--- config.mk ---
export PLATFORM = asap7
export DESIGN_NAME = seven_seg_scan_decoder
export DESIGN_NICKNAME = d
export VERILOG_FILES = /design/src/rtl/seven_seg_scan_decoder.sv
export SDC_FILE = /design/constraint.sdc
export NUM_CORES = 1
export LEC_CHECK = 0
export BUFFER_PORTS_ARGS = -buffer_cell BUFx3_ASAP7_75t_R
export CAP_MARGIN = 10
export CORE_MARGIN = 1
export CORE_UTILIZATION = 64
export CORNER = BC
export CTS_BUF_LIST = BUFx8_ASAP7_75t_R
export CTS_CLUSTER_DIAMETER = 5
export DETAILED_ROUTE_END_ITERATION = 12
export PLACE_DENSITY = 0.91
export SETUP_SLACK_MARGIN = 5.0
export SKIP_LAST_GASP = 1
export SYNTH_ARGS = -nofsm -noshare
export SYNTH_HDL_FRONTEND = slang
export SYNTH_SLANG_ARGS = --single-unit
--- constraint.sdc ---
# times in ps, capacitances in fF
create_clock -name clk -period 544 [get_ports clk]
set_input_delay 54.4 -clock clk [delete_from_list [all_inputs] [get_ports clk]]
set_output_delay 54.4 -clock clk [all_outputs]
set_load 1 [all_outputs]
--- src/rtl/seven_seg_scan_decoder.sv ---
`default_nettype none
// ============================================================================
// Module      : seven_seg_scan_decoder
// Description : Recovers 4-bit digit codes from a multiplexed, active-low
//               seven-segment display bus. Hex letters A..F are decoded only
//               when SEVEN_SEG_HEX_DECODE_EN is defined.
// Revision    : 1.0 - initial release
// ============================================================================
module seven_seg_scan_decoder #(
    parameter int STABLE_CYCLES = 4
) (
    input  logic        clk,
    input  logic        rst,
    input  logic [6:0]  seg_n,
    input  logic [7:0]  an_n,
    output logic [31:0] digits,
    output logic [7:0]  digit_valid,
    output logic        frame_done,
    output logic        err_pattern,
    output logic        err_multi_an
);
    localparam logic [7:0] c_CNT_MAX = 8'(STABLE_CYCLES - 1);

    localparam logic [1:0] c_IDLE   = 2'd0;
    localparam logic [1:0] c_SETTLE = 2'd1;
    localparam logic [1:0] c_HOLD   = 2'd2;

    logic [6:0] r_seg_m, r_seg_s;
    logic [7:0] r_an_m, r_an_s;
    logic [7:0] r_cnt;
    logic [1:0] r_state, w_state_next;
    logic [7:0] r_seen;
    logic       w_same, w_any_an, w_one_hot, w_multi, w_capture;
    logic [7:0] w_an_low, w_cap_mask;
    logic       w_known, w_blank;
    logic [3:0] w_code;

    always_ff @(posedge clk or posedge rst) begin
        if (rst) begin
            r_seg_m <= 7'h7F;
            r_seg_s <= 7'h7F;
            r_an_m  <= 8'hFF;
            r_an_s  <= 8'hFF;
        end else begin
            r_seg_m <= seg_n;
            r_seg_s <= r_seg_m;
            r_an_m  <= an_n;
            r_an_s  <= r_an_m;
        end
    end

    // Counter tracks how long the value now held in the synchronizer output has been constant
    assign w_same    = ({r_an_m, r_seg_m} == {r_an_s, r_seg_s});
    assign w_an_low  = ~r_an_s;
    assign w_any_an  = (w_an_low != 8'h00);
    assign w_one_hot = w_any_an && ((w_an_low & (w_an_low - 8'd1)) == 8'h00);
    assign w_multi   = w_any_an && !w_one_hot;

    always_ff @(posedge clk or posedge rst) begin
        if (rst) begin
            r_cnt <= 8'd0;
        end else if (!w_same) begin
            r_cnt <= 8'd0;
        end else if (r_cnt != c_CNT_MAX) begin
            r_cnt <= r_cnt + 8'd1;
        end
    end

    always_ff @(posedge clk or posedge rst) begin
        if (rst) begin
            r_state <= c_IDLE;
        end else begin
            r_state <= w_state_next;
        end
    end

    always_comb begin
        w_state_next = r_state;
        case (r_state)
            c_IDLE: begin
                if (w_any_an) w_state_next = c_SETTLE;
            end
            c_SETTLE: begin
                if (!w_any_an)               w_state_next = c_IDLE;
                else if (r_cnt == c_CNT_MAX) w_state_next = c_HOLD;
            end
            c_HOLD: begin
                // A dropped counter means the sample changed since capture
                if (!w_any_an)               w_state_next = c_IDLE;
                else if (r_cnt != c_CNT_MAX) w_state_next = c_SETTLE;
            end
            default: w_state_next = c_IDLE;
        endcase
    end

    always_comb begin
        w_capture = (r_state == c_SETTLE) && w_any_an && (r_cnt == c_CNT_MAX);
    end

    always_comb begin
        w_known = 1'b1;
        w_blank = 1'b0;
        w_code  = 4'h0;
        case (r_seg_s)
            7'b1000000: w_code = 4'h0;
            7'b1111001: w_code = 4'h1;
            7'b0100100: w_code = 4'h2;
            7'b0110000: w_code = 4'h3;
            7'b0011001: w_code = 4'h4;
            7'b0010010: w_code = 4'h5;
            7'b0000010: w_code = 4'h6;
            7'b1011000: w_code = 4'h7;
            7'b0000000: w_code = 4'h8;
            7'b0010000: w_code = 4'h9;
`ifdef SEVEN_SEG_HEX_DECODE_EN
            7'b0001000: w_code = 4'hA;
            7'b0000011: w_code = 4'hB;
            7'b1000110: w_code = 4'hC;
            7'b0100001: w_code = 4'hD;
            7'b0000110: w_code = 4'hE;
            7'b0001110: w_code = 4'hF;
`endif
            7'b1111111: begin
                w_known = 1'b0;
                w_blank = 1'b1;
            end
            default:    w_known = 1'b0;
        endcase
    end

    assign w_cap_mask = (w_capture && w_one_hot) ? w_an_low : 8'h00;

    always_ff @(posedge clk or posedge rst) begin
        if (rst) begin
            digits       <= 32'h0;
            digit_valid  <= 8'h00;
            r_seen       <= 8'h00;
            frame_done   <= 1'b0;
            err_pattern  <= 1'b0;
            err_multi_an <= 1'b0;
        end else begin
            for (int i = 0; i < 8; i++) begin
                if (w_cap_mask[i]) begin
                    digit_valid[i] <= w_known;
                    if (w_known) digits[4*i +: 4] <= w_code;
                end
            end
            // A full mask clears while still accepting a capture landing in the same cycle
            r_seen       <= ((r_seen == 8'hFF) ? 8'h00 : r_seen) | w_cap_mask;
            frame_done   <= (r_seen == 8'hFF);
            err_pattern  <= w_capture && w_one_hot && !w_known && !w_blank;
            err_multi_an <= w_capture && w_multi;
        end
    end

endmodule
`default_nettype wire

--- asap7_excerpts/config.mk ---
# Some lines of asap7/config.mk
# The design's config.mk overrides what is set with ?=.
export DONT_USE_CELLS          = *x1p*_ASAP7* *xp*_ASAP7*
export DONT_USE_CELLS          += SDF* ICG*
export IO_PLACER_H             ?= M4
export IO_PLACER_V             ?= M5
export PLACE_DENSITY ?= 0.60
export MIN_ROUTING_LAYER       ?= M2
export MIN_CLK_ROUTING_LAYER   ?= M4
export MAX_ROUTING_LAYER       ?= M7
--- asap7_excerpts/tech.lef ---
# Some lines of asap7/lef/asap7_tech_1x_201209.lef
LAYER M2
  TYPE ROUTING ;
  DIRECTION HORIZONTAL ;
  WIDTH 0.018 ;
  PITCH 0.045 0.036 ;
END M2
LAYER M3
  TYPE ROUTING ;
  DIRECTION VERTICAL ;
  PITCH 0.036 ;
  WIDTH 0.018 ;
END M3
LAYER M4
  TYPE ROUTING ;
  DIRECTION HORIZONTAL ;
  PITCH 0.048 ;
  WIDTH 0.024 ;
END M4
LAYER M5
  TYPE ROUTING ;
  DIRECTION VERTICAL ;
  PITCH 0.048 ;
  WIDTH 0.024 ;
END M5
LAYER M6
  TYPE ROUTING ;
  DIRECTION HORIZONTAL ;
  PITCH 0.064 ;
  WIDTH 0.032 ;
END M6
LAYER M7
  TYPE ROUTING ;
  DIRECTION VERTICAL ;
  PITCH 0.064 ;
  WIDTH 0.032 ;
  TYPE ROUTING ;
  DIRECTION VERTICAL ;
END M7
# Some lines of asap7/lef/asap7sc7p5t_28_R_1x_220121a.lef
SITE asap7sc7p5t
  CLASS CORE ;
  SIZE 0.054 BY 0.270 ;
END asap7sc7p5t
--- asap7_excerpts/setRC.tcl ---
# Some lines of asap7/setRC.tcl
# Resistance in kohm and capacitance in fF, per um of wire. Final timing uses extracted values instead.
set_layer_rc -layer M2 -resistance 4.62311E-02 -capacitance 1.84542E-01
set_layer_rc -layer M3 -resistance 3.63251E-02 -capacitance 1.53955E-01
set_layer_rc -layer M4 -resistance 2.03083E-02 -capacitance 1.89434E-01
set_layer_rc -layer M5 -resistance 1.93005E-02 -capacitance 1.71593E-01
set_layer_rc -layer M6 -resistance 1.18619E-02 -capacitance 1.76146E-01
set_layer_rc -layer M7 -resistance 1.25311E-02 -capacitance 1.47030E-01
set_wire_rc -signal -resistance 3.23151E-02 -capacitance 1.73323E-01
set_wire_rc -clock -resistance 5.13971E-02 -capacitance 1.44549E-01
--- asap7_excerpts/cells.lib ---
/* An excerpt, not the whole library; the values are those that the flow read. It holds, for a
   selection of cell families, the type with the most instances after synthesis of the first run.
   Some cells of the worst setup path after layout of the first run are included. Delay tables are
   given for some arcs of that path. Of an arc's conditions, only those that set its delay on the
   path are kept. Units and nominal conditions, the same in each file, are given once. Everything
   else is left out. */
/* asap7/lib/NLDM/asap7sc7p5t_INVBUF_RVT_FF_nldm_220122.lib.gz */
library (asap7sc7p5t_INVBUF_RVT_FF_nldm_211120) {
  delay_model : table_lookup;
  capacitive_load_unit (1,ff);
  leakage_power_unit : "1pW";
  time_unit : "1ps";
  voltage_unit : "1V";
  input_threshold_pct_fall : 50;
  input_threshold_pct_rise : 50;
  nom_temperature : 0;
  nom_voltage : 0.77;
  output_threshold_pct_fall : 50;
  output_threshold_pct_rise : 50;
  slew_lower_threshold_pct_fall : 10;
  slew_lower_threshold_pct_rise : 10;
  slew_upper_threshold_pct_fall : 90;
  slew_upper_threshold_pct_rise : 90;
  operating_conditions (PVT_0P77V_0C) {
    process : 1;
    temperature : 0;
    voltage : 0.77;
  }
  cell (INVx1_ASAP7_75t_R) {
    area : 0.04374;
    leakage_power () {
      value : 32.6162;
    }
    pin (Y) {
      direction : output;
      function : "!A";
    }
    pin (A) {
      direction : input;
      capacitance : 0.683716;
    }
  }
}
/* asap7/lib/NLDM/asap7sc7p5t_OA_RVT_FF_nldm_211120.lib.gz */
library (asap7sc7p5t_OA_RVT_FF_nldm_211120) {
  lu_table_template (delay_template_7x7_x1) {
    variable_1 : input_net_transition;
    variable_2 : total_output_net_capacitance;
  }
  cell (OA211x2_ASAP7_75t_R) {
    area : 0.11664;
    pin (Y) {
      direction : output;
      function : "(A1 * B * C) + (A2 * B * C)";
      timing () {
        related_pin : "C";
        timing_sense : positive_unate;
        timing_type : combinational;
        when : "(A1 * A2 * B)";
        cell_fall (delay_template_7x7_x1) {
          index_1 ("5, 10, 20, 40, 80, 160, 320");
          index_2 ("1.44, 2.88, 5.76, 11.52, 23.04, 46.08, 92.16");
          values ( \
            "27.1437, 30.0481, 34.6625, 42.3958, 56.3538, 83.3534, 137.074", \
            "28.6706, 31.5883, 36.2155, 43.9349, 57.895, 84.929, 138.605", \
            "31.9513, 34.8739, 39.486, 47.2416, 61.2327, 88.2592, 141.959", \
            "39.046, 41.9706, 46.5695, 54.2892, 68.2576, 95.2904, 148.977", \
            "51.105, 54.2167, 59.0118, 66.8086, 80.8461, 107.709, 161.442", \
            "68.6112, 72.0345, 77.2663, 85.5249, 99.8177, 126.838, 180.398", \
            "94.7547, 98.6063, 104.514, 113.382, 128.08, 155.176, 208.584" \
          );
        }
      }
    }
    pin (A1) {
      direction : input;
      capacitance : 0.541166;
    }
    pin (A2) {
      direction : input;
      capacitance : 0.570419;
    }
    pin (B) {
      direction : input;
      capacitance : 0.437017;
    }
    pin (C) {
      direction : input;
      capacitance : 0.447261;
    }
  }
  cell (OA21x2_ASAP7_75t_R) {
    area : 0.10206;
    leakage_power () {
      value : 118.393;
    }
    pin (Y) {
      direction : output;
      function : "(A1 * B) + (A2 * B)";
    }
    pin (A1) {
      direction : input;
      capacitance : 0.618357;
    }
    pin (A2) {
      direction : input;
      capacitance : 0.64849;
    }
    pin (B) {
      direction : input;
      capacitance : 0.636321;
    }
  }
}
/* asap7/lib/NLDM/asap7sc7p5t_SIMPLE_RVT_FF_nldm_211120.lib.gz */
library (asap7sc7p5t_SIMPLE_RVT_FF_nldm_250407) {
  lu_table_template (delay_template_7x7) {
    variable_1 : input_net_transition;
    variable_2 : total_output_net_capacitance;
  }
  cell (OR4x1_ASAP7_75t_R) {
    area : 0.10206;
    pin (Y) {
      direction : output;
      function : "(A) + (B) + (C) + (D)";
      timing () {
        related_pin : "B";
        timing_sense : positive_unate;
        timing_type : combinational;
        cell_rise (delay_template_7x7) {
          index_1 ("5, 10, 20, 40, 80, 160, 320");
          index_2 ("0.72, 1.44, 2.88, 5.76, 11.52, 23.04, 46.08");
          values ( \
            "10.577, 12.6655, 16.5722, 24.1925, 39.3185, 69.5081, 129.826", \
            "12.0726, 14.1579, 18.0768, 25.705, 40.8395, 71.0302, 131.354", \
            "14.2712, 16.3854, 20.3366, 27.9845, 43.1269, 73.3245, 133.652", \
            "17.0743, 19.2072, 23.158, 30.8585, 46.0405, 76.2296, 136.561", \
            "20.3367, 22.5354, 26.5124, 34.1749, 49.385, 79.6654, 139.999", \
            "23.6105, 26.0015, 30.0412, 37.6883, 52.868, 83.1155, 143.645", \
            "25.4521, 28.2148, 32.5829, 40.2985, 55.5073, 85.8213, 146.227" \
          );
        }
      }
    }
    pin (A) {
      direction : input;
      capacitance : 0.65693;
    }
    pin (B) {
      direction : input;
      capacitance : 0.613645;
    }
    pin (C) {
      direction : input;
      capacitance : 0.612334;
    }
    pin (D) {
      direction : input;
      capacitance : 0.630443;
    }
  }
}
/* asap7/lib/NLDM/asap7sc7p5t_SEQ_RVT_FF_nldm_220123.lib */
library (asap7sc7p5t_SEQ_RVT_FF_nldm_220123) {
  lu_table_template (delay_template_7x7) {
    variable_1 : input_net_transition;
    variable_2 : total_output_net_capacitance;
  }
  cell (DFFASRHQNx1_ASAP7_75t_R) {
    area : 0.37908;
    leakage_power () {
      value : 190.671;
    }
    pin (QN) {
      direction : output;
      function : "IQN";
      timing () {
        related_pin : "CLK";
        timing_sense : non_unate;
        timing_type : rising_edge;
        cell_rise (delay_template_7x7) {
          index_1 ("5, 10, 20, 40, 80, 160, 320");
          index_2 ("0.72, 1.44, 2.88, 5.76, 11.52, 23.04, 46.08");
          values ( \
            "36.9439, 40.4758, 46.3054, 55.9834, 72.4464, 103.23, 163.707", \
            "38.459, 42.001, 47.8334, 57.5094, 74.0094, 104.727, 165.441", \
            "41.1668, 44.7092, 50.5411, 60.2201, 76.7139, 107.432, 168.159", \
            "45.1073, 48.6359, 54.4694, 64.1477, 80.6348, 111.372, 172.001", \
            "50.24, 53.786, 59.6159, 69.2883, 85.7843, 116.456, 177.253", \
            "56.9003, 60.432, 66.263, 75.9417, 92.3965, 123.158, 183.723", \
            "64.9872, 68.507, 74.3301, 83.9773, 100.474, 131.281, 191.669" \
          );
        }
      }
    }
    pin (CLK) {
      direction : input;
      capacitance : 0.503152;
    }
    pin (D) {
      direction : input;
      capacitance : 0.623429;
    }
    pin (RESETN) {
      direction : input;
      capacitance : 0.802909;
    }
    pin (SETN) {
      direction : input;
      capacitance : 1.16446;
    }
    ff (IQN,IQNN) {
      clear : "!SETN";
      clocked_on : "CLK";
      next_state : "!D";
      preset : "!RESETN";
    }
  }
}
### Use of the excerpt's cells after synthesis of the first run

Instances and area
* DFFASRHQNx1: count 91, total area 34.496 um2
* INVx1: count 66, total area 2.887 um2
* OA21x2: count 35, total area 3.572 um2
* OA211x2: count 9, total area 1.050 um2
* OR4x1: count 5, total area 0.510 um2
* other types (32): count 176, total area 19.275 um2
* all cells: count 382, total area 61.790 um2

### Worst setup path after layout of the first run, arc by arc

Extracted parasitics: loads include the wires, and delays are computed at the effective capacitance, not at the whole load.

* kind: register -> register
* clock arrival at the launching flip-flop: 40.4 ps

Arcs
* DFFASRHQNx1: arc CLK to QN, transitions rise to rise, input wire delay 0.0 ps, input slew 12.6 ps, fanout 8, load capacitance 7.77 fF, arc delay 63.6 ps
* OR4x1: arc B to Y, transitions rise to rise, input wire delay 0.9 ps, input slew 57.3 ps, fanout 3, load capacitance 2.78 fF, arc delay 24.2 ps
* OA22x2: arc A2 to Y, transitions rise to rise, input wire delay 0.1 ps, input slew 19.9 ps, fanout 2, load capacitance 2.08 fF, arc delay 21.4 ps
* OAI21x1: arc B to Y, transitions rise to fall, input wire delay 0.2 ps, input slew 10.6 ps, fanout 22, load capacitance 21.95 fF, arc delay 44.7 ps
* OA211x2: arc C to Y, transitions fall to fall, input wire delay 11.0 ps, input slew 115.2 ps, fanout 4, load capacitance 3.16 fF, arc delay 62.5 ps
* NAND2x1: arc B to Y, transitions fall to rise, input wire delay 0.1 ps, input slew 18.5 ps, fanout 1, load capacitance 0.77 fF, arc delay 9.9 ps
* OA21x2: arc B to Y, transitions rise to rise, input wire delay 0.1 ps, input slew 18.9 ps, fanout 1, load capacitance 0.88 fF, arc delay 17.7 ps

* arrival time: 296.8 ps
* data required time: 570.6 ps
* setup slack: 273.8 ps

==> out/metrics.yaml, run 1 <==
clocking:
  cts_num_sinks: 91
  htreeDepth: 3
  cts_resized: 0
  cts_tree: "built"
  cts_setup_buffers: 0
  clk_pin_slew_worst_paths_ps: 14
  clock_latency_ps: 42
  cts_buffer_depth: 2
  cts_buffers: 9
  cts_root_buf: "BUFx8"
  ctsHoldBuffers: 0
floorplan:
  die_x_um: 11.83
  die_y_um: 11.83
  fp.coreArea_sq_um: 95.00
  start_util_pct: 65.04
  rows: 36
  design.die.area_sq_um: 139.8
  io_pins: 60
synth:
  syn_inst: 382
  syn_area_per_cell_sq_um: 0.1618
  synthTopCellsByArea: "DFFASRHQNx1, OA21x2, INVx1"
  synth_area_sq_um: 61.79
  synth-seq-cells: 91
  ys_types: 37
  synth_top_area_cell: "DFFASRHQNx1"
  netlist.area_leader.share_pct: 55.83
  synth_most_common_cell: "DFFASRHQNx1"
  postSynth.asyncResetShare_pct: 100.0
  ys.flop_type: "DFFASRHQNx1"
  ys_seq_area_share_pct: 55.83
  synthTopCellsByCount: "DFFASRHQNx1, INVx1, OA21x2"
  yosysWarningCount: 1
sta:
  rsz0062_at_grt: "false"
  tns_ps: 0
  worst_pin_slew_ps: 218.0
  timing.fmax_ghz: 3.701
  hold_violations: 0
  finClkSkew_ps: 3.490
  drv_slew: 0
  slew_headroom_pct: 31.87
  finalCritPeriodShare_pct: 49.67
  fin_crit_ps: 270.2
  setup_viol: 0
routing:
  drc: 0
  routedWlPerCell_um: 1.834
  drtIter0Drc: 117
  drt_wl_total_um: 1106
  dr.pass1.iters: 6
  vias_per_cell: 6.625
  num_vias: 3995
  ant_nets: 0
critical_path:
  crit_arrival_ps: 297
  path_class: "flip-flop to flip-flop"
  cp_max_fo: 22
  r2r_cells: 6
  r2r_start: "r_an_s[3]"
  cp-start-kind: "flip-flop"
  r2r_end: "digits[11]"
  required_ps: 571
  r2r_slack_ps: 274
  worstSetupEndpointType: "flip-flop"
grt:
  grt_max_degree: 60
  grt-ovfl-total: 0
  grt_pass1_wl_um: 1802
  grt_pass1_vias: 3750
  grt_usage_pct: 10.13
min_path:
  holdPathStages: 1
  hold_end: "r_an_m[4]"
  hold_path_startpoint: "an_n[4]"
  hp-class: "input pin to flip-flop"
placed_design:
  detailed_place_hpwl_um: 836.2
  gp_congestion: 0.5944
  io_buffers: 59
pwr:
  leakage_nw: 38.42
  irDropWorstVdd_uv: 1775
  powerDensity_mw_per_mm2: 5137
finish:
  utilization_pct: 77.61
  num_antenna_cells: 0
  drive_above_1_share_pct: 33.52
  area_growth_pct: 19.33
  final_nets: 544
run_status:
  status: "finished clean"
flow_run:
  drv_cap: 0
## stage by stage
step | hold slack [ps] | setup WS (ps) | cells | instance area [sq um] | total power [mW]
global route | 7.439 | 272.2 | 603 | 73.73 | 0.3884
detailed placement | 37.78 | 286.2 | 588 | 71.33 | 0.2033
finish | 9.418 | 273.8 | 603 | 73.73 | 0.3788
global placement | 36.58 | 289.8 | 588 | 71.33 | 0.2025
floorplan | 35.37 | 218.0 | 472 | 65.73 | 0.2000
CTS | 9.462 | 282.4 | 603 | 73.73 | 0.3792
## kinds of logic after synthesis
kind of cell / share of synthesized area [%]
AND/OR/NAND/NOR: 18.05
flip-flops: 55.83
other: 0.07079
adder cells (fa/ha/maj): 0.6371
XOR/XNOR: 4.696
AO/OA/AOI/OAI: 13.10
buffers and inverters: 7.622
## state kept, by name (all words and copies together), names as in the netlist
name and flops:
frame_done 1, err_multi_an 1, r_cnt 8, r_state 2, r_seg_m 7, r_an_s 8
r_seg_s 7, digits 32, r_an_m 8, err_pattern 1, digit_valid 8, r_seen 8
## worst max-delay path by stage
stage	from	endpoint	slack, ps	cells past startpoint
final	r_an_s[3]	digits[11]	274	6
after global routing	r_an_s[2]	digits[27]	272	6
after CTS	r_seg_s[2]	digits[14]	282	6
after detailed placement	r_seg_s[2]	digits[14]	286	6
after global placement	r_seg_s[2]	digits[14]	290	6
after floorplan	rst	r_an_m[0]	218	1
## metal layers
layer  wire (um)  track usage, %  vias up
M3           598           22.17      316
M2           349           21.86     2181
M5            28           2.620        0
M7             0               0        -
M1             -               -     1461
M4           130           2.995       37
M6             0               0        0
## critical path, cell delays in order (launching register included)
cell         delay, ps
DFFASRHQNx1         64
OR4x1               24
OA22x2              21
OAI21x1             45
OA211x2             62
NAND2x1             10
OA21x2              18
## placed cells by master, fill, tap and decap left out, types with 2 or more instances in the layout
| cell type | count |
|---|---|
| AND3x1 | 12 |
| OA211x2 | 9 |
| AND4x2 | 7 |
| AO21x1 | 7 |
| INVx2 | 3 |
| OA21x2 | 35 |
| DFFASRHQNx1 | 91 |
| MAJx2 | 3 |
| OR3x1 | 8 |
| AND5x1 | 4 |
| NAND3x1 | 7 |
| TIEHIx1 | 91 |
| XOR2x2 | 2 |
| NAND2x1 | 23 |
| OR4x1 | 5 |
| INVx1 | 65 |
| OR2x2 | 19 |
| BUFx3 | 60 |
| AND4x1 | 10 |
| NOR2x1 | 6 |
| AND2x2 | 5 |
| XNOR2x2 | 15 |
| OAI21x1 | 11 |
| INVx3 | 2 |
| BUFx8 | 10 |
| AO32x1 | 9 |
## layout make-up
class	instances	area, sq um
inverter	67	2.960
tie	91	3.980
multi-input combinational	207	22.54
timing repair buffer	60	5.249
fill	426	21.27
clock inverter	5	0.6561
clock buffer	10	1.750
sequential	91	34.50
tap	72	2.100
## report_power, final
part	internal [mW]	switching [mW]	leakage (nW)
logic	0.0126	0.0189	26.9
registers	0.161	0.00733	9.65
clock network	0.0892	0.0895	1.85
total	0.263	0.116	38.4
(Power assumes the default switching activity.)
==> inputs of run 2 (changes only) <==
--- a/config.mk
+++ b/config.mk
@@ -5,15 +5,16 @@
 export SDC_FILE = /design/constraint.sdc
 export NUM_CORES = 1
 export LEC_CHECK = 0
+export ABC_AREA = 1
 export BUFFER_PORTS_ARGS = -buffer_cell BUFx3_ASAP7_75t_R
 export CAP_MARGIN = 10
 export CORE_MARGIN = 1
-export CORE_UTILIZATION = 64
+export CORE_UTILIZATION = 55
 export CORNER = BC
 export CTS_BUF_LIST = BUFx8_ASAP7_75t_R
 export CTS_CLUSTER_DIAMETER = 5
 export DETAILED_ROUTE_END_ITERATION = 12
-export PLACE_DENSITY = 0.91
+export PLACE_DENSITY = 0.83
 export SETUP_SLACK_MARGIN = 5.0
 export SKIP_LAST_GASP = 1
 export SYNTH_ARGS = -nofsm -noshare
==> constraint.sdc (replaced) <==
# times in ps, capacitances in fF
create_clock -name clk -period 230 [get_ports clk]
set_input_delay 23 -clock clk [delete_from_list [all_inputs] [get_ports clk]]
set_output_delay 23 -clock clk [all_outputs]
set_load 1 [all_outputs]
==> run 2 against run 1 <==
  * Non-clock buffer count increased by 78
  * Final cell count is 29% higher
  * Clock power increased by 130%
  * Via count increased by 15%
  * Sequential power rose by 130%
  * Clock skew shrank 1.3 ps
  * Worst hold slack got worse by 7.7 ps
  * Largest cell class unchanged
  * Die area is 27% higher
  * Sequential share of layout area decreased by 8.8 points
  * Wire length up 12%
  * Critical path depth grew 5
  * Final area rose by 23%
==> out/metrics.yaml, run 2 <==
floorplan:
  io_pins: 60
  die_x_um: 13.32
  design.die.area_sq_um: 177.4
  fp.coreArea_sq_um: 124.9
  die_y_um: 13.32
  rows: 41
  start_util_pct: 56.41
synth:
  ys.flop_type: "DFFASRHQNx1"
  synth-seq-cells: 91
  synth_area_sq_um: 70.48
  syn_inst: 466
  synth_comb_area_leader: "simple AND/OR/NAND/NOR gates"
  ys_types: 29
  syn_area_per_cell_sq_um: 0.1512
  netlist.area_leader.share_pct: 48.94
  synth_top_area_cell: "DFFASRHQNx1"
  synthAdderAreaFrac_pct: 0.1862
  synthSimpleGateAreaFrac_pct: 29.21
  synthTopCellsByArea: "DFFASRHQNx1, OAI21x1, NAND2x1"
  yosysWarningCount: 1
  ys_seq_area_share_pct: 48.94
  postSynth.asyncResetShare_pct: 100.0
  synthTopCellsByCount: "INVx1, DFFASRHQNx1, NAND2x1"
  synth_xor_xnor_area_share_pct: 3.641
  synth_most_common_cell: "INVx1"
  synth_compound_area_share_pct: 10.24
clocking:
  clk_pin_slew_worst_paths_ps: 13
  cts_buffer_depth: 2
  cts_num_sinks: 91
  cts_tree: "built"
  cts_root_buf: "BUFx8"
  cts_buffers: 9
  htreeDepth: 3
  clock_latency_ps: 41
min_path:
  hp-class: "input pin to asynchronous set/reset pin"
sta:
  rsz0062_at_grt: "true"
  setup_viol: 0
  timing.fmax_ghz: 4.533
  worst_pin_slew_ps: 88.27
  finClkSkew_ps: 2.238
  drv_slew: 0
  hold_violations: 0
  finalCritPeriodShare_pct: 95.91
  slew_headroom_pct: 72.41
  fin_crit_ps: 220.6
pwr:
  power_uw: 935.8
  leakage_nw: 47.87
  powerDensity_mw_per_mm2: 10310
  irDropWorstVdd_uv: 8444
run_status:
  status: "finished clean"
critical_path:
  r2r_end: "digits[0]"
  r2r_slack_ps: 9
  crit_chain: "BUFx3 -> NAND2x1 -> NAND2x1 -> NAND2x1 -> NAND3x1 -> NOR2x2 -> BUFx6f -> NAND3x1 -> BUFx6f -> OAI21x1 -> NAND2x1"
  crit_arrival_ps: 248
  path_class: "flip-flop to flip-flop"
  critPathMaxStageDelay_ps: 49
  r2r_start: "r_an_s[2]"
  worstSetupEndpointType: "flip-flop"
  r2r_cells: 11
  cp-start-kind: "flip-flop"
  required_ps: 257
  cpMostUsedCell: "NAND2x1"
  cp_slowest_cell: "DFFASRHQNx1"
  cp_max_fo: 7
routing:
  drt_wl_total_um: 1240
  ant_nets: 0
  num_vias: 4602
  routedWlPerCell_um: 1.592
  dr.pass1.iters: 3
  drc: 0
  drtIter0Drc: 47
  vias_per_cell: 5.908
finish:
  post-route-cell-area_sq_um: 90.75
  max_flop_register: "digits"
  area_growth_pct: 28.75
  final_nets: 709
  largest_reg_flops: 32
  num_antenna_cells: 0
  drive_above_1_share_pct: 29.27
  layout.cells.non_filler: 779
  final_cell_mix: "BUFx3, INVx1, DFFASRHQNx1, TIEHIx1, NAND2x1"
  final_common_cell: "BUFx3"
grt:
  grt-busiest-layer: "M2"
  grt_pass1_vias: 4500
  grt_pass1_wl_um: 2119
  use_m2_pct: 19.86
  grt_use_m4_pct: 2.529
  grt_max_degree: 50
  grt-ovfl-total: 0
  grt_usage_pct: 9.196
  use_m3_pct: 19.85
placed_design:
  placed_cells: 714
  gp_congestion: 0.5999
  detailed_place_hpwl_um: 960.1
  place_area_sq_um: 83.94
  io_buffers: 59
flow_run:
  drv_cap: 0
==> run 2: through the flow <==
stage                     setup TNS [ps]  util [%]  hold WS, ps  setup slack, ps
after floorplan                   -265.5         -        13.03           -11.19
after global routing                   0     72.63       0.5108            4.676
after CTS                              0     71.71        1.378            5.758
after global placement            -31.67     67.18        23.23           -4.162
after detailed placement          -108.5     67.18        23.23           -13.26
final                                  0     72.63        1.699            9.418
==> run 2: cell type report <==
type	instances	area [sq um]
Clock buffer	10	1.750
Multi-Input combinational cell	265	31.04
Tap cell	82	2.391
Tie cell	91	3.980
Timing Repair Buffer	138	12.41
Clock inverter	6	0.3791
Sequential cell	91	34.50
Fill cell	614	34.19
Inverter	96	4.301
==> run 2: where the power goes <==
group | total (mW) | internal (mW) | switching, mW
combinational | 0.131 | 0.0536 | 0.0773
clock | 0.413 | 0.207 | 0.207
sequential | 0.392 | 0.382 | 0.00999
total | 0.936 | 0.642 | 0.294
==> run 2: repair_timing <==
item | in CTS | in global routing
endpoints found under the setup margin | 42 | 36
pin swaps | 1 | 3
gates cloned | 0 | 1
hold endpoints to repair | 26 | 0
hold buffers | 31 | 0
setup buffers | 8 | 9
gates resized for setup | 3 | 6
==> run 2: worst max-delay path by stage <==
stage | endpoint | from | cells after the start | slack, ps
finish | digits[0] | r_an_s[2] | 11 | 9
global route | digits[0] | r_an_s[2] | 11 | 5
CTS | digits[5] | r_an_s[3] | 11 | 6
detailed placement | digits[13] | r_an_s[3] | 9 | -13
global placement | digits[20] | r_an_s[3] | 9 | -4
floorplan | digits[8] | r_an_s[4] | 8 | -11
==> run 2: per-layer routing <==
layer	wire length (um)	vias up
M7	0	-
M6	0	0
M5	35	0
M4	95	37
M3	677	234
M2	433	2528
M1	-	1803
==> run 2: worst max-delay path, delay by kind of cell, from the launching register on <==
kind,cells,cell delay [ps]
buf+inv,3,58
simple gates,7,88
compound gates,1,8
flops,1,49
==> run 2: logic make-up (layout without fill, tap and decap cells) <==
logic type	count (synthesis)	count (layout)
AND/OR/NAND/NOR	184	185
adder cells (fa/ha/maj)	1	1
other	1	91
buffers and inverters	110	250
AO/OA/AOI/OAI	63	63
XOR/XNOR	16	16
flip-flops	91	91
==> inputs of run 3 (changes only) <==
--- a/config.mk
+++ b/config.mk
@@ -5,16 +5,16 @@
 export SDC_FILE = /design/constraint.sdc
 export NUM_CORES = 1
 export LEC_CHECK = 0
-export ABC_AREA = 1
+export ABC_AREA = 0
 export BUFFER_PORTS_ARGS = -buffer_cell BUFx3_ASAP7_75t_R
 export CAP_MARGIN = 10
 export CORE_MARGIN = 1
-export CORE_UTILIZATION = 55
+export CORE_UTILIZATION = 54
 export CORNER = BC
 export CTS_BUF_LIST = BUFx8_ASAP7_75t_R
 export CTS_CLUSTER_DIAMETER = 5
 export DETAILED_ROUTE_END_ITERATION = 12
-export PLACE_DENSITY = 0.83
+export PLACE_DENSITY = 0.82
 export SETUP_SLACK_MARGIN = 5.0
 export SKIP_LAST_GASP = 1
 export SYNTH_ARGS = -nofsm -noshare
==> run 3 against run 2 <==
  * The run now ends with negative setup slack unresolved
  * Maximum frequency down 4.6%
  * Power shrank 3.6%
  * Utilization is 0.80 points lower
  * Non-clock buffer count down 2
  * Worst hold slack about the same
  * Clock skew up 1.1 ps
  * Die area down 9.1%
  * Clock power shrank 4%
  * Via count is 6.0% lower
  * Largest cell class unchanged
  * Largest power group unchanged
==> out/metrics.yaml, run 3 (same netlist as run 1, synthesis figures left out) <==
routing:
  drt-m2-wl_um: 398
  num_vias: 4326
  drt_wl_total_um: 1200
  m4WireLength_um: 118
  dr.pass1.iters: 4
  drtIter0Drc: 105
  drc: 0
  vias_per_cell: 6.315
  routedWlPerCell_um: 1.752
  m3_length_um: 645
  ant_nets: 0
critical_path:
  critPathMaxStageDelay_ps: 57
  path_buf_inv: 1
  required_ps: 256
  cp_max_fo: 11
  worstSetupEndpointType: "flip-flop"
  path_class: "flip-flop to flip-flop"
  cp_slowest_cell: "DFFASRHQNx1"
  crit_chain: "AND4x2 -> AO32x1 -> OR4x1 -> OR2x6 -> BUFx3 -> AND4x1 -> AOI21x1"
  crit_arrival_ps: 257
  path_delay_family: "simple AND/OR/NAND/NOR gates"
  r2r_slack_ps: -1
  cp-start-kind: "flip-flop"
finish:
  drive_above_1_share_pct: 42.34
  largest_reg_flops: 32
  final_cell_mix: "BUFx3, DFFASRHQNx1, TIEHIx1, INVx1, OA21x2"
  utilization_pct: 71.83
  post-route-cell-area_sq_um: 80.47
  area_growth_pct: 30.23
  final_nets: 620
  num_antenna_cells: 0
  max_flop_register: "digits"
  final_common_cell: "BUFx3"
sta:
  finClkSkew_ps: 3.337
  rsz0062_at_grt: "true"
  hold_violations: 0
  drv_slew: 0
  finalCritPeriodShare_pct: 100.5
  whs_ps: 1.678
  worst_pin_slew_ps: 159.2
  slew_headroom_pct: 50.26
  fin_crit_ps: 231.2
  setup_viol: 1
  fin_ws_ps: -1.230
  timing.fmax_ghz: 4.325
floorplan:
  design.die.area_sq_um: 161.2
  die_x_um: 12.70
  die_y_um: 12.70
  start_util_pct: 55.16
  io_pins: 60
  fp.coreArea_sq_um: 112.0
  rows: 39
placed_design:
  io_buffers: 59
  detailed_place_hpwl_um: 867
  place_area_sq_um: 74.39
  gp_congestion: 0.5866
clocking:
  clk_pin_slew_worst_paths_ps: 14
  cts_buffer_depth: 2
  cts_tree: "built"
  cts_buffers: 9
  cts_root_buf: "BUFx8"
  htreeDepth: 3
  cts_num_sinks: 91
  clock_latency_ps: 42
flow_run:
  drv_cap: 0
grt:
  grt_pass1_wl_um: 1924
  grt_pass1_vias: 3881
  grt-ovfl-total: 0
  grt_usage_pct: 9.180
  grt_max_degree: 45
pwr:
  powerDensity_mw_per_mm2: 11210
  leakage_nw: 44.04
  irDropWorstVdd_uv: 4590
run_status:
  violations: "negative setup slack"
  status: "finished, violations left"
min_path:
  hp-class: "input pin to flip-flop"
-- run 3: metal layers --
layer	track usage, %	share of wire [%]	up-vias
M6	0	0.17	0
M2	20.22	33	2359
M1	-	-	1609
M5	3.076	3.0	3
M7	0	0	-
M4	2.148	9.8	48
M3	19.53	54	307
-- run 3: worst reg2reg max path: cells and delay by family (launching register included) --
kind | cells | stage delay (ps)
flip-flops | 1 | 57
buffers and inverters | 1 | 26
AO/OA/AOI/OAI | 2 | 34
AND/OR/NAND/NOR | 4 | 100
-- run 3: metrics by stage --
stage | std cells | power, mW | setup TNS, ps | setup slack, ps
6_report | 685 | 0.9024 | -1.230 | -1.230
5_1_grt | 685 | 0.9291 | -7.276 | -2.199
4_1_cts | 669 | 0.8959 | 0 | 4.821
3_5_place_dp | 623 | 0.4922 | 0 | 5.873
3_3_place_gp | 623 | 0.4905 | 0 | 8.577
2_1_floorplan | 472 | 0.4732 | -3.883 | -2.211
-- run 3: power breakdown --
part / internal, mW / switching [mW] / total (mW)
Sequential: 0.382 / 0.0124 / 0.394
Combinational: 0.0531 / 0.0581 / 0.111
Clock: 0.202 / 0.195 / 0.397
Total: 0.637 / 0.265 / 0.902
-- run 3: final cells by class --
| class | count | area [sq um] |
|---|---|---|
| sequential | 91 | 34.50 |
| fill | 516 | 31.55 |
| multi-input combinational | 207 | 23.18 |
| timing repair buffer | 136 | 11.55 |
| tie | 91 | 3.980 |
| inverter | 67 | 2.974 |
| tap | 78 | 2.274 |
| clock buffer | 10 | 1.750 |
| clock inverter | 5 | 0.2624 |
-- run 3: what timing repair did --
item,4_1_cts,5_1_grt
hold buffers,30,0
endpoints found under the setup margin,8,42
pin swaps,0,15
hold endpoints to repair,15,0
setup buffers,1,16
resized for setup,1,3
-- run 3: final timing paths --
path / from / end / cells after the start
max: r_seg_s[2] / digits[31] / 7
min: an_n[6] / r_an_m[6] / 3
min in group asynchronous: rst / r_seg_s[1] / 2
max in group asynchronous: rst / digit_valid[5] / 3
max reg2reg: r_seg_s[2] / digits[31] / 7
min reg2reg: r_an_m[7] / r_an_s[7] / 1
